[src/rtl/ps_reg_sequencer.sv]
// ps_reg_sequencer
//   Controller for a NBITS_DATA-wide parallel/serial shift register
//   (SEL=1 shifts Din_serie in at the MSB, SEL=0 loads Din every clock).
//   It arbitrates between a parallel-load requester and a serial bit stream,
//   assembles or loads one word in the register, then presents it on a
//   valid/ready output. The register has no enable, so Din/SEL are driven in
//   every cycle; when nothing else is happening Din=reg_q so it holds.
//
// Ports
//   clk, reset                   rising-edge clock, async active-high reset
//   load_valid/load_data/load_ready   parallel load request channel
//   ser_valid/ser_bit/ser_ready       serial bit channel (first bit -> reg_q[0])
//   word_valid/word_data/word_ready   assembled word output (word_data = reg_q)
//   reg_q                        register Dout feedback
//   reg_din/reg_sel/reg_sin      register Din / SEL / Din_serie
//   busy                         high whenever the FSM is not idle
//   abort                        one-cycle pulse on a serial timeout
//
// Configuration
//   SHIFT_TIMEOUT_EN  when defined, a partially assembled serial word is
//                     discarded (register cleared, abort pulsed) after
//                     TIMEOUT_CYC consecutive SHIFT cycles without ser_valid.
//                     When undefined, SHIFT waits indefinitely and abort=0.

module ps_reg_sequencer #(
    parameter int NBITS_DATA  = 4,
    parameter int TIMEOUT_CYC = 8
) (
    input  logic                  clk,
    input  logic                  reset,
    input  logic                  load_valid,
    input  logic [NBITS_DATA-1:0] load_data,
    output logic                  load_ready,
    input  logic                  ser_valid,
    input  logic                  ser_bit,
    output logic                  ser_ready,
    output logic                  word_valid,
    output logic [NBITS_DATA-1:0] word_data,
    input  logic                  word_ready,
    input  logic [NBITS_DATA-1:0] reg_q,
    output logic [NBITS_DATA-1:0] reg_din,
    output logic                  reg_sel,
    output logic                  reg_sin,
    output logic                  busy,
    output logic                  abort
);

    localparam int CW = (NBITS_DATA > 1) ? $clog2(NBITS_DATA) : 1;
    localparam int IW = $clog2(TIMEOUT_CYC + 1);

    if (NBITS_DATA < 1 || TIMEOUT_CYC < 1) begin : g_bad_param
        $error("ps_reg_sequencer: NBITS_DATA and TIMEOUT_CYC must be >= 1");
    end

    typedef enum logic [1:0] {
        IDLE    = 2'd0,
        SHIFT   = 2'd1,
        PRESENT = 2'd2
    } state_t;

    state_t          r_state;
    logic [CW-1:0]   r_count;

    logic            w_idle;
    logic            w_load_acc;
    logic            w_ser_acc;
    logic            w_last_bit;
    logic            w_timeout;

    assign w_idle     = (r_state == IDLE);

    // Handshakes are qualified by ~reset so nothing is accepted while the
    // register is being cleared. Load has fixed priority over serial in IDLE.
    assign w_load_acc = ~reset & w_idle & load_valid;
    assign w_ser_acc  = ~reset & ser_valid &
                        ((w_idle & ~load_valid) | (r_state == SHIFT));

    // r_count is 0 in IDLE, so with NBITS_DATA==1 the very first bit is
    // also the last one and goes straight to PRESENT.
    assign w_last_bit = (r_count == CW'(NBITS_DATA - 1));

`ifdef SHIFT_TIMEOUT_EN
    logic [IW-1:0] r_idle;

    // Fires in the TIMEOUT_CYC-th consecutive SHIFT cycle without a bit.
    assign w_timeout = ~reset & (r_state == SHIFT) & ~ser_valid &
                       (r_idle == IW'(TIMEOUT_CYC - 1));

    always_ff @(posedge clk or posedge reset) begin
        if (reset) begin
            r_idle <= '0;
        end else if (r_state != SHIFT || ser_valid || w_timeout) begin
            r_idle <= '0;
        end else begin
            r_idle <= r_idle + IW'(1);
        end
    end
`else
    assign w_timeout = 1'b0;
`endif

    // State and bit counter. Handshake and register-control outputs are
    // combinational because the register must see Din/SEL in the same cycle
    // that the request is accepted.
    always_ff @(posedge clk or posedge reset) begin
        if (reset) begin
            r_state <= IDLE;
            r_count <= '0;
        end else begin
            unique case (r_state)
                IDLE: begin
                    if (w_load_acc) begin
                        r_state <= PRESENT;
                    end else if (w_ser_acc) begin
                        if (w_last_bit) begin
                            r_state <= PRESENT;
                            r_count <= '0;
                        end else begin
                            r_state <= SHIFT;
                            r_count <= r_count + CW'(1);
                        end
                    end
                end
                SHIFT: begin
                    if (w_timeout) begin
                        r_state <= IDLE;
                        r_count <= '0;
                    end else if (w_ser_acc) begin
                        if (w_last_bit) begin
                            r_state <= PRESENT;
                            r_count <= '0;
                        end else begin
                            r_count <= r_count + CW'(1);
                        end
                    end
                end
                PRESENT: begin
                    if (word_ready) begin
                        r_state <= IDLE;
                    end
                end
                default: begin
                    r_state <= IDLE;
                    r_count <= '0;
                end
            endcase
        end
    end

    // Register control: hold by default (Din = Dout, SEL = 0).
    always_comb begin
        reg_din = reg_q;
        reg_sel = 1'b0;
        reg_sin = ser_bit;
        if (w_timeout) begin
            reg_din = '0;
        end else if (w_load_acc) begin
            reg_din = load_data;
        end else if (w_ser_acc) begin
            reg_sel = 1'b1;
        end
    end

    assign load_ready = ~reset & w_idle;
    assign ser_ready  = ~reset & ((w_idle & ~load_valid) | (r_state == SHIFT));
    assign word_valid = ~reset & (r_state == PRESENT);
    assign busy       = ~reset & ~w_idle;
    assign abort      = w_timeout;
    assign word_data  = reg_q;

endmodule

[config.mk]
export PLATFORM = ihp-sg13g2
export DESIGN_NAME = ps_reg_sequencer
export DESIGN_NICKNAME = d
export VERILOG_FILES = /design/src/rtl/ps_reg_sequencer.sv
export SDC_FILE = /design/constraint.sdc
export NUM_CORES = 1
export LEC_CHECK = 0
export ABC_AREA = 1
export BUFFER_PORTS_ARGS = -buffer_cell sg13g2_buf_2
export CAP_MARGIN = 0
export CORE_AREA = 20 20 83 86
export CTS_CLUSTER_DIAMETER = 30
export DETAILED_ROUTE_END_ITERATION = 7
export DIE_AREA = 0 0 103 106
export GPL_TIMING_DRIVEN = 0
export PLACE_DENSITY = 0.4
export SKIP_CTS_REPAIR_TIMING = 1
export SYNTH_ARGS = -nofsm -noshare
export SYNTH_HDL_FRONTEND = slang
export SYNTH_SLANG_ARGS = --single-unit
[constraint.sdc]
create_clock -name clk -period 1.01 [get_ports clk]
set_input_delay 0.0505 -clock clk [delete_from_list [all_inputs] [get_ports clk]]
set_output_delay 0.0505 -clock clk [all_outputs]
set_load 0.1 [all_outputs]
# Yosys cells after proc, flatten, opt, wreduce, memory -nomap -nowiden
# Cells that the tools add are included.
[op_classes]
eq_ne = 8
reduce_logical = 3
muxes = 14
bitwise = 13
n_addsub = 1
[op_table]
columns = ["cell", "n"]
rows = [
  ["2-to-1 mux 2 bit", 9],
  ["case mux 2 bit (3 select lines)", 2],
  ["AND 1 bit", 8],
  ["!= test 2 bit (second input constant)", 4],
  ["== test 2 bit (second input constant)", 2],
  ["2-to-1 mux 4 bit", 1],
  ["NOT 1 bit", 4],
  ["AND reduction 4 bit", 1],
  ["!= test 3 x 1 -> 1 bit (second input constant)", 1],
  ["adder 2 x 1 -> 2 bit (second input constant)", 1],
  ["== test 2 x 1 -> 1 bit (second input constant)", 1],
  ["zero test 2 bit", 1],
  ["2-to-1 mux 1 bit", 2],
  ["AND reduction 2 bit", 1],
  ["bitwise OR 1 bit", 1],
]
[totals]
reg_bits = 4

# Depth between registers and ports, before layout
# Gate-level depths: netlist of run 1.
[logic_depth]
ltp_word = 7
ltp_mapped = 6
depth_no_buf = 6

# Worst setup path before layout of run 1
# No wires, ideal clock.
[synth_timing]
path_kind = "flip-flop to output port"
start = "reg r_state[1]"
end = "out word_valid"
arrival_ns = 1.219
path_stages_with_launch = 3
setup_slack_ns = -0.260
t_required_ns = 0.959
path_cell_list = "dfrbpq_1 > inv_1 > nor3_1"
[synth_between]
elab_chain_cells = 2
[synth_rtl]
columns = ["element", "line", "source"]
rows = [
  ["from (decl)", "61", "state_t r_state;"],
  ["from (signal assigned)", "107", "r_state <= IDLE;"],
  ["from (signal assigned)", "113", "r_state <= PRESENT;"],
  ["from (signal assigned)", "116", "r_state <= PRESENT;"],
  ["== test 2 bit", "166", "assign word_valid = ~reset & (r_state == PRESENT);"],
  ["AND 1 bit", "166", ""],
  ["to (decl)", "37", "output logic word_valid,"],
]
# No other way between the ends.

# Final worst setup path of run 1
[layout_timing]
start = "reg r_state[1]"
end = "out reg_sel"
[layout_between]
elab_chain_cells = 6
elab_cells_between_ends = 9
cone_classes = "eq/ne (1); mux (2); bitwise (5); reduce/logical (1)"
[layout_rtl]
columns = ["element", "line", "source"]
rows = [
  ["zero test 2 bit", "70", "assign w_idle = (r_state == IDLE);"],
  ["AND 1 bit", "76", "((w_idle & ~load_valid) | (r_state == SHIFT));"],
  ["bitwise OR 1 bit", "76", ""],
  ["AND 1 bit", "75", "assign w_ser_acc = ~reset & ser_valid &"],
  ["2-to-1 mux 1 bit", "159", "end else if (w_ser_acc) begin"],
  ["2-to-1 mux 1 bit *", "157", "end else if (w_load_acc) begin"],
  ["to (decl)", "42", "output logic reg_sel,"],
]
# Every way passes the cells marked *; elsewhere a longest branch is shown, timed or not.

==> results of run 1 <==
## registers in the layout, summed over array words and instances, names as in the netlist
signal / flops
r_count: 2
r_state: 2
## cell usage in the layout, fill, tap and decap left out, drive strengths merged
cell type	instances
a21oi	7
inv	8
mux2	4
nor2	5
nand3	2
nand2	8
nor2b	2
dfrbpq	4
buf	42
tielo	1
nor3	2
o21ai	2
nand4	1
## routing by layer
layer | part of all wire (%) | track usage [%] | vias to the layer above | wire [um]
Metal1 | - | - | 238 | -
Metal2 | 71 | 8.23 | 181 | 1340
Metal3 | 29 | 3.03 | 0 | 537
Metal4 | 0 | 0 | 0 | 0
Metal5 | 0 | 0 | - | 0
## power by group
| group | switching (W) | internal, W |
|---|---|---|
| Sequential | 0.0000417 | 0.000319 |
| Combinational | 0.000488 | 0.000212 |
| Clock | 0.0000346 | 0.0000577 |
## kinds of logic after synthesis
group,synth area share [%]
other cells,1.19
simple gates,27.3
buf+inv,14.2
mux,11.9
compound gates,13.4
flops,32.0
## worst max-delay path by stage
| stage | slack (ns) | from | to |
|---|---|---|---|
| 2_1_floorplan | 0.002 | r_state[1] | ser_ready |
| 3_3_place_gp | 0.04 | r_state[0] | r_count[1] |
| 3_5_place_dp | 0.07 | r_state[0] | r_count[1] |
| 4_1_cts | -0.06 | r_state[0] | reg_din[3] |
| 5_1_grt | -0.02 | r_state[1] | reg_sel |
| 6_report | 0.05 | r_state[1] | reg_sel |
## area by class of cell
cell class	count	area [um2]	share of cell area [%]
Inverter	8	47.2	4.63
Clock buffer	3	27.2	2.67
Multi-Input combinational cell	33	341	33.5
Timing Repair Buffer	33	357	35.1
Sequential cell	4	196	19.2
Tie cell	1	7.26	0.712
Buffer	6	43.5	4.27
## stage by stage
stage,worst slack (ns),TNS [ns]
after floorplan,0.00178,0
after global placement,0.0394,0
after detailed placement,0.0705,0
after CTS,-0.0588,-0.229
after global routing,-0.0204,-0.0392
final,0.0526,0
## critical path, cell delays in order (launching register included)
cell	delay [ns]
dfrbpq_1	0.20
nor2_2	0.11
buf_1	0.10
nand3_1	0.08
buf_4	0.10
inv_2	0.03
buf_4	0.16
==> summary.md, run 1 <==
| Metric | Value |
|---|---|
| Outcome | complete, no violations |
| Placed Area | 860 um2 |
| Die footprint | 10900 um2 |
| Vias in the first global route | 404 |
| H-tree depth | 1 |
| All-layer global routing usage | 2.61% |
| First-pass GRT wire length | 2.89 mm |
| Hold Violations, Final | 0 |
| Core box area | 3770 um2 |
| Synth top area share | 32.0% |
| Slew margin rel. | 91.1% |
| Synthesized area | 611 um2 |
| Clk Tree Root Cell | buf_2 |
| Initial core utilization | 16.2% |
| Initial DRT Pass Iterations | 4 |
| Post-route ant nets | 0 |
| Routability cong. | 0.457 |
| R2r endpoint | r_count[0] |
| Share of cells above drive strength 1 | 43.2% |
| Reg-to-reg setup timing slack | 0.07 ns |
| Design Area, Final | 1020 um2 |
| Syn Inst Count | 52 |
| DR DRC count | 0 |
| Vias/cell | 4.76 |
| CTS sink cnt | 4 |
| Die height | 106 um |
| Hpwl dp | 1.62 mm |
| Final Skew | 0.000138 ns |
| Placed insts | 78 |
| Worst r2r path cells | 7 |
| CP startpoint kind | register |
| CP Class | register to output port |
| Hold Path Origin | word_ready |
| VDD IR-drop max | 0.00583 V |
| Reg-to-reg startpoint | r_state[1] |
| Pin count of the biggest net entering global routing | 7 |
| Leak | 175 nW |
| Final period util | 94.8% |
| Primary FF master, synth | dfrbpq_1 |
| Syn avg cell area | 11.8 um2 |
| Top Ports | 29 |
| Netlist cell types | 15 |
| Clk buf depth | 2 |
| Well tap count | 0 |
| Vias | 419 |
| Yosys reg bits | 4 |
| Initial antenna violation count | 0 |
| CP required | 0.96 ns |
| Hold EP | r_state[1] |
| Chip width | 103 um |
| Yosys warnings | 1 |
| Clk slew on worst S/H paths | 0.03 ns |
| Clock tree from TritonCTS | built |
| Inserted Diodes | 0 |
| Finished Layout Cells | 88 |
| Final hold slack | 0.145 ns |
| FILL cells | 278 |
| Most frequent cell after synthesis | inv_1 |
| Final wirelength | 1.87 mm |
| IO buf count | 26 |
| Area delta synth->final | 66.8% |
| Hold depth | 4 |
| Setup violations, final | 0 |
| Max cap viols | 0 |
| Critical Path Sink Type | output port |
| CTS Buf Count | 3 |
| Total power | 0.00115 W |
| Final period demand of the worst path | 0.957 ns |
| Actual slew at the worst max-slew pin | 0.223 ns |
| Fmax | 1040 MHz |
| Post-synth top area cell | dfrbpq_1 |
| Grt ovf | 0 |
| Sequential area share after synthesis | 32.0% |
| Synth top cells by count | inv_1 (8), a21oi_1 (7), nand2_1 (7) |
| Fin nets | 104 |
| Routed len/inst | 21.3 um |
| Crit-path max FO | 5 |
| Hold crit path type | primary input to register |
| Worst-Skew Late Latency | 0.13 ns |
| Final core utilization | 27.0% |
| Detailed Route Iter0 Violations | 19 |
| Power Dens Cells | 1130 nW/um2 |
| Max-fanout violation count | 0 |
| Dominant cells by area after synthesis | dfrbpq_1 (32%), mux2_1 (12%), a21oi_1 (10%) |
| Row cnt | 16 |
| Mapped Nets | 66 |
| Worst path arrival time | 0.91 ns |
| Slew Viols, Final | 0 |
Note: power is estimated with default switching activity, not from simulation.
==> run 2: changes to the inputs <==
Settings changed: CTS_BUF_LIST from default to sg13g2_buf_2, MAX_ROUTING_LAYER from default to Metal4.
Clock period 1.01 ns to 1 ns, I/O delays scaled along.
==> run 2 against run 1 <==
  * Combinational power is 2% lower
  * Routed wire length is the same
  * Sequential share of layout area up 0.75 points
  * Register-to-register slack got worse by 0.02 ns
  * Clock skew up 0.0020 ns
  * Clock power up 5.2%
  * Setup slack improved by 0.0024 ns
  * Via count up 1.2%
  * Global-route usage increased by 0.83 points
  * Worst hold slack got worse by 0.019 ns
  * Critical path type is now register to register
  * Largest cell class unchanged
==> summary.md, run 2 (synthesized netlist as in run 1, its figures left out) <==
| Metric | Value |
|---|---|
| Outcome | complete, no violations (unchanged) |
| Critical-path cell list | nor2_2 > nand3_1 > buf_1 > a21oi_1 > nand3_1 > nand2_1 (was nor2_2 > buf_1 > nand3_1 > buf_4 > inv_2 > buf_4) |
| Area delta synth->final | 62.0% (was 66.8%) |
| Crit-path leading delay family | simple AND/OR/NAND/NOR gates (was buffers and inverters) |
| Max cap viols | 0 (unchanged) |
| CP required | 1.02 ns (was 0.96 ns) |
| Critical Path Sink Type | register (was output port) |
| Routed len/inst | 22.0 um (was 21.3 um) |
| Final hold slack | 0.126 ns (was 0.145 ns) |
| Fmax | 1060 MHz |
| Final core utilization | 26.3% (was 27.0%) |
| Die footprint | 10900 um2 (unchanged) |
| Crit-path slowest cell | dfrbpq_1 (unchanged) |
| Setup violations, final | 0 (unchanged) |
| VDD IR-drop max | 0.00252 V (was 0.00583 V) |
| Fin nets | 101 (was 104) |
| Largest registers | r_count: 2 flops, r_state: 2 flops (unchanged) |
| Most used cell, CP | nand3_1 (was buf_4) |
| H-tree depth | 1 (unchanged) |
| Worst path arrival time | 0.96 ns (was 0.91 ns) |
| Clock tree from TritonCTS | built (unchanged) |
| Worst-Skew Late Latency | 0.13 ns (about the same) |
| Largest stage delay on the critical path | 0.21 ns (was 0.20 ns) |
| Actual slew at the worst max-slew pin | 0.219 ns (was 0.223 ns) |
| Hold Violations, Final | 0 (unchanged) |
| Initial core utilization | 16.2% (unchanged) |
| Share of cells above drive strength 1 | 44.7% (was 43.2%) |
| Clk slew on worst S/H paths | 0.03 ns (about the same) |
| Die height | 106 um (unchanged) |
| DP Worst Slack | 0.0393 ns (was 0.0705 ns) |
| Max-fanout violation count | 0 (unchanged) |
| Well tap count | 0 (unchanged) |
| Final period demand of the worst path | 0.945 ns |
| Post-route ant nets | 0 (unchanged) |
| CTS sink cnt | 4 (unchanged) |
| Core box area | 3770 um2 (unchanged) |
| Initial antenna violation count | 0 (unchanged) |
| Hpwl dp | 1.59 mm (was 1.62 mm) |
| Slew margin rel. | 91.3% (was 91.1%) |
| Worst setup margin | 0.0550 ns (was 0.0526 ns) |
| Grt ovf | 0 (unchanged) |
| Leak | 177 nW (was 175 nW) |
| First-pass GRT wire length | 2.79 mm (was 2.89 mm) |
| Initial DRT Pass Iterations | 3 (was 4) |
| CP startpoint kind | register (unchanged) |
| Routability cong. | 0.608 (was 0.457) |
| IO buf count | 26 (unchanged) |
| Most common cell after layout, fill and taps aside | buf_2 (unchanged) |
| Pin count of the biggest net entering global routing | 7 (unchanged) |
| DR DRC count | 0 (unchanged) |
| Inserted Diodes | 0 (unchanged) |
| Slew Viols, Final | 0 (unchanged) |
| Row cnt | 16 (unchanged) |
| Clk Tree Root Cell | buf_2 (unchanged) |
| Placed insts | 78 (unchanged) |
| Clk buf depth | 2 (unchanged) |
| Vias | 424 (was 419) |
| CTS Buf Count | 3 (unchanged) |
| All-layer global routing usage | 3.44% (was 2.61%) |
| Hold crit path type | primary input to register (unchanged) |
| Vias/cell | 4.99 (was 4.76) |
| Commonest non-fill, non-tap cells in the layout | buf_2 (24), buf_1 (10), nand2_1 (7), a21oi_1 (7), inv_1 (6) (was buf_2 (24), buf_1 (12), nand2_1 (7), inv_1 (6), a21oi_1 (6)) |
| Bufs and invs on worst path | 1 (was 4) |
| Vias in the first global route | 455 (was 404) |
| Final Skew | 0.00213 ns (was 0.000138 ns) |
| Final period util | 94.5% |
| Total power | 0.00115 W (about the same) |
| Finished Layout Cells | 85 (was 88) |
| Crit-path max FO | 5 (unchanged) |
| Chip width | 103 um (unchanged) |
| Top Ports | 29 (unchanged) |
| CP Class | register to register (was register to output port) |
| Final wirelength | 1.87 mm (unchanged) |
| Power Dens Cells | 1170 nW/um2 (was 1130 nW/um2) |
| Detailed Route Iter0 Violations | 10 (was 19) |
run 2: cell type report:
cell class / count / area [um2]
tie cells: 1 / 7.26
multi-input cells: 33 / 339
clock buffers: 3 / 27.2
plain buffers: 6 / 43.5
flip-flops and latches: 4 / 198
fillers: 281 / 2780
inverters: 8 / 47.2
repair buffers: 30 / 328
run 2: per-layer routing:
layer | track usage, % | up-vias | routed length (um)
Metal4 | 0 | 0 | 9
Metal2 | 7.36 | 192 | 1230
Metal3 | 3.09 | 2 | 638
Metal1 | - | 230 | -
Metal5 | - | - | 0
run 2: final timing paths:
check	start	end	slack, ns	cells past startpoint
setup / recovery	r_state[1]	r_state[1]	0.05	6
hold / removal	word_ready	r_state[1]	0.13	4
setup reg to reg	r_state[1]	r_state[1]	0.05	6
hold reg to reg	r_count[0]	r_count[0]	0.31	1
max in group asynchronous	reset	r_state[1]	0.74	2
min in group asynchronous	reset	r_count[0]	0.24	2
run 2: per-stage QoR:
stage	instance area (um2)	TNS, ns
floorplan	628	0
global placement	864	0
detailed placement	864	0
CTS	891	-0.427
global route	991	-0.00606
finish	991	0
run 2: power by group:
| part | switching (W) | internal (W) | total, W |
|---|---|---|---|
| logic | 0.000483 | 0.000203 | 0.000686 |
| registers | 0.0000450 | 0.000326 | 0.000371 |
| clock network | 0.0000387 | 0.0000584 | 0.0000973 |
run 2: tightest hold or removal path, cell delays in order:
cell and delay, ns:
buf_2 0.05, nor3_1 0.04, inv_1 0.03, nand2_1 0.04
==> run 3: changes to the inputs <==
==> constraint.sdc (replaced) <==
create_clock -name clk -period 1 [get_ports clk]
set_input_delay 0.05 -clock clk [delete_from_list [all_inputs] [get_ports clk]]
set_output_delay 0.05 -clock clk [all_outputs]
set_load 0.05 [all_outputs]
==> run 3 against run 2 <==
  * Total power fell by 15%
  * Critical path depth shrank 2
  * Via count shrank 1.7%
  * Count of clock-buffer cells in the layout is the same
  * Largest cell class unchanged
==> summary.md, run 3 (synthesized netlist as in run 1, its figures left out) <==
| Metric | Value |
|---|---|
| Well tap count | 0 (unchanged) |
| Largest registers | r_count: 2 flops, r_state: 2 flops (unchanged) |
| Vias in the first global route | 375 (was 455) |
| Comb power frac | 52.6% (was 59.5%) |
| GRT busiest layer | Metal2 (unchanged) |
| Outcome | complete, no violations (unchanged) |
| Metal3 usage | 2.73% (was 3.09%) |
| Area delta synth->final | 54.9% (was 62.0%) |
| CTS Buf Count | 3 (unchanged) |
| CP Class | register to output port (was register to register) |
| Final wirelength | 1.93 mm (was 1.87 mm) |
| Sw Share | 42.4% (was 49.1%) |
| Die footprint | 10900 um2 (unchanged) |
| All-layer global routing usage | 3.47% (was 3.44%) |
| Hold Path Origin | word_ready (unchanged) |
| Inserted Diodes | 0 (unchanged) |
| Chip width | 103 um (unchanged) |
| Switching power | 0.000414 W (was 0.000567 W) |
| Pin count of the biggest net entering global routing | 7 (unchanged) |
| Reg-to-reg startpoint | r_state[0] (was r_state[1]) |
| Vias | 417 (was 424) |
| Crit-path max FO | 5 (unchanged) |
| Int Pwr | 0.000562 W (was 0.000587 W) |
| IO buf count | 26 (unchanged) |
| Commonest non-fill, non-tap cells in the layout | buf_2 (25), buf_1 (12), nand2_1 (7), inv_1 (7), a21oi_1 (7) (was buf_2 (24), buf_1 (10), nand2_1 (7), a21oi_1 (7), inv_1 (6)) |
| VDD IR-drop max | 0.00259 V (was 0.00252 V) |
| Slew margin rel. | 93.9% (was 91.3%) |
| Final period util | 92.1% (was 94.5%) |
| Top Ports | 29 (unchanged) |
| Max cap viols | 0 (unchanged) |
| Flop pwr share | 37.7% (was 32.1%) |
| DR DRC count | 0 (unchanged) |
| Routability cong. | 0.553 (was 0.608) |
| Detailed Route Iter0 Violations | 37 (was 10) |
| Clock network power share | 9.7% (was 8.4%) |
| Grt Metal4 use | 0% (unchanged) |
| Worst path arrival time | 0.87 ns (was 0.96 ns) |
| Core box area | 3770 um2 (unchanged) |
| Final core utilization | 25.1% (was 26.3%) |
| Hold Violations, Final | 0 (unchanged) |
| Final period demand of the worst path | 0.921 ns (was 0.945 ns) |
| Fmax | 1090 MHz (was 1060 MHz) |
| FILL cells | 282 (was 281) |
| Row cnt | 16 (unchanged) |
| Leak | 180 nW (was 177 nW) |
| Power Dens Cells | 1030 nW/um2 (was 1170 nW/um2) |
| Clock tree from TritonCTS | built (unchanged) |
| Final Skew | 0.000498 ns (was 0.00213 ns) |
| CP startpoint kind | register (unchanged) |
| Worst-Skew Late Latency | 0.13 ns (about the same) |
| First-pass GRT wire length | 2.71 mm (was 2.79 mm) |
| Hpwl dp | 1.59 mm (about the same) |
| Fin nets | 103 (was 101) |
| Initial antenna violation count | 0 (unchanged) |
| Post-route ant nets | 0 (unchanged) |
| Clk Tree Root Cell | buf_2 (unchanged) |
| CP required | 0.95 ns (was 1.02 ns) |
| Hold crit path type | primary input to register (unchanged) |
| Initial core utilization | 16.2% (unchanged) |
| Initial DRT Pass Iterations | 2 (was 3) |
| Slew Viols, Final | 0 (unchanged) |
| Critical Path Sink Type | output port (was register) |
| Setup violations, final | 0 (unchanged) |
| H-tree depth | 1 (unchanged) |
| Die height | 106 um (unchanged) |
| Metal2 Use GR | 7.95% (was 7.36%) |
| Actual slew at the worst max-slew pin | 0.154 ns (was 0.219 ns) |
| Hold depth | 4 (unchanged) |
| Clk buf depth | 2 (unchanged) |
| CP startpoint | r_state[1] (unchanged) |
| Max-fanout violation count | 0 (unchanged) |
| Grt ovf | 0 (unchanged) |
| Most common cell after layout, fill and taps aside | buf_2 (unchanged) |
| Routed len/inst | 22.2 um (was 22.0 um) |
| Total power | 0.000976 W (was 0.00115 W) |
| Share of cells above drive strength 1 | 39.1% (was 44.7%) |
| CTS sink cnt | 4 (unchanged) |
| Vias/cell | 4.79 (was 4.99) |
| Multi-input logic area | 325 um2 (was 339 um2) |
| Clk slew on worst S/H paths | 0.03 ns (about the same) |
| Worst r2r path cells | 7 (was 6) |
| FF+latch area | 198 um2 (unchanged) |
[run 3: worst max-delay path, stage by stage (launching register included)]
cell      delay (ns)
dfrbpq_2        0.20
nor2_2          0.11
nand2_2         0.14
mux2_1          0.17
buf_4           0.12
[run 3: cell type report]
cell class	count	share of cell area, %
clock buffers	3	2.87
inverters	8	4.79
multi-input cells	33	34.3
flip-flops and latches	4	20.9
tie cells	1	0.766
plain buffers	6	4.60
repair buffers	32	31.8
[run 3: stage by stage]
| step | cell area, um2 | TNS (ns) | instances | hold WS, ns | setup WS (ns) |
|---|---|---|---|---|---|
| after floorplan | 611 | 0 | 52 | 0.186 | 0.126 |
| after global placement | 847 | 0 | 78 | 0.268 | 0.0666 |
| after detailed placement | 847 | 0 | 78 | 0.261 | 0.108 |
| after CTS | 875 | 0 | 81 | 0.119 | 0.0161 |
| after global routing | 947 | -0.0116 | 87 | 0.132 | -0.00597 |
| final | 947 | 0 | 87 | 0.123 | 0.0785 |
[run 3: final timing paths]
kind                              endpoint  slack, ns
worst max-delay path            reg_din[1]       0.08
worst min-delay path            r_state[1]       0.12
worst max register to register  r_state[1]       0.09
worst min register to register  r_count[1]       0.29
max in group asynchronous       r_state[0]       0.75
min in group asynchronous       r_count[1]       0.23
[run 3: power groups by stage]
stage / Sequential, W / Clock [W] / Combinational, W
5_1_grt: 0.000372 / 0.000108 / 0.000567
2_1_floorplan: 0.000352 / 0 / 0.000355
4_1_cts: 0.000361 / 0.0000979 / 0.000478
6_report: 0.000368 / 0.0000944 / 0.000514
3_5_place_dp: 0.000363 / 0 / 0.000477
3_3_place_gp: 0.000367 / 0 / 0.000483
[run 3: metal layers]
| layer | wire (um) | vias up |
|---|---|---|
| Metal1 | - | 233 |
| Metal5 | 0 | - |
| Metal4 | 37 | 0 |
| Metal2 | 1370 | 180 |
| Metal3 | 518 | 4 |
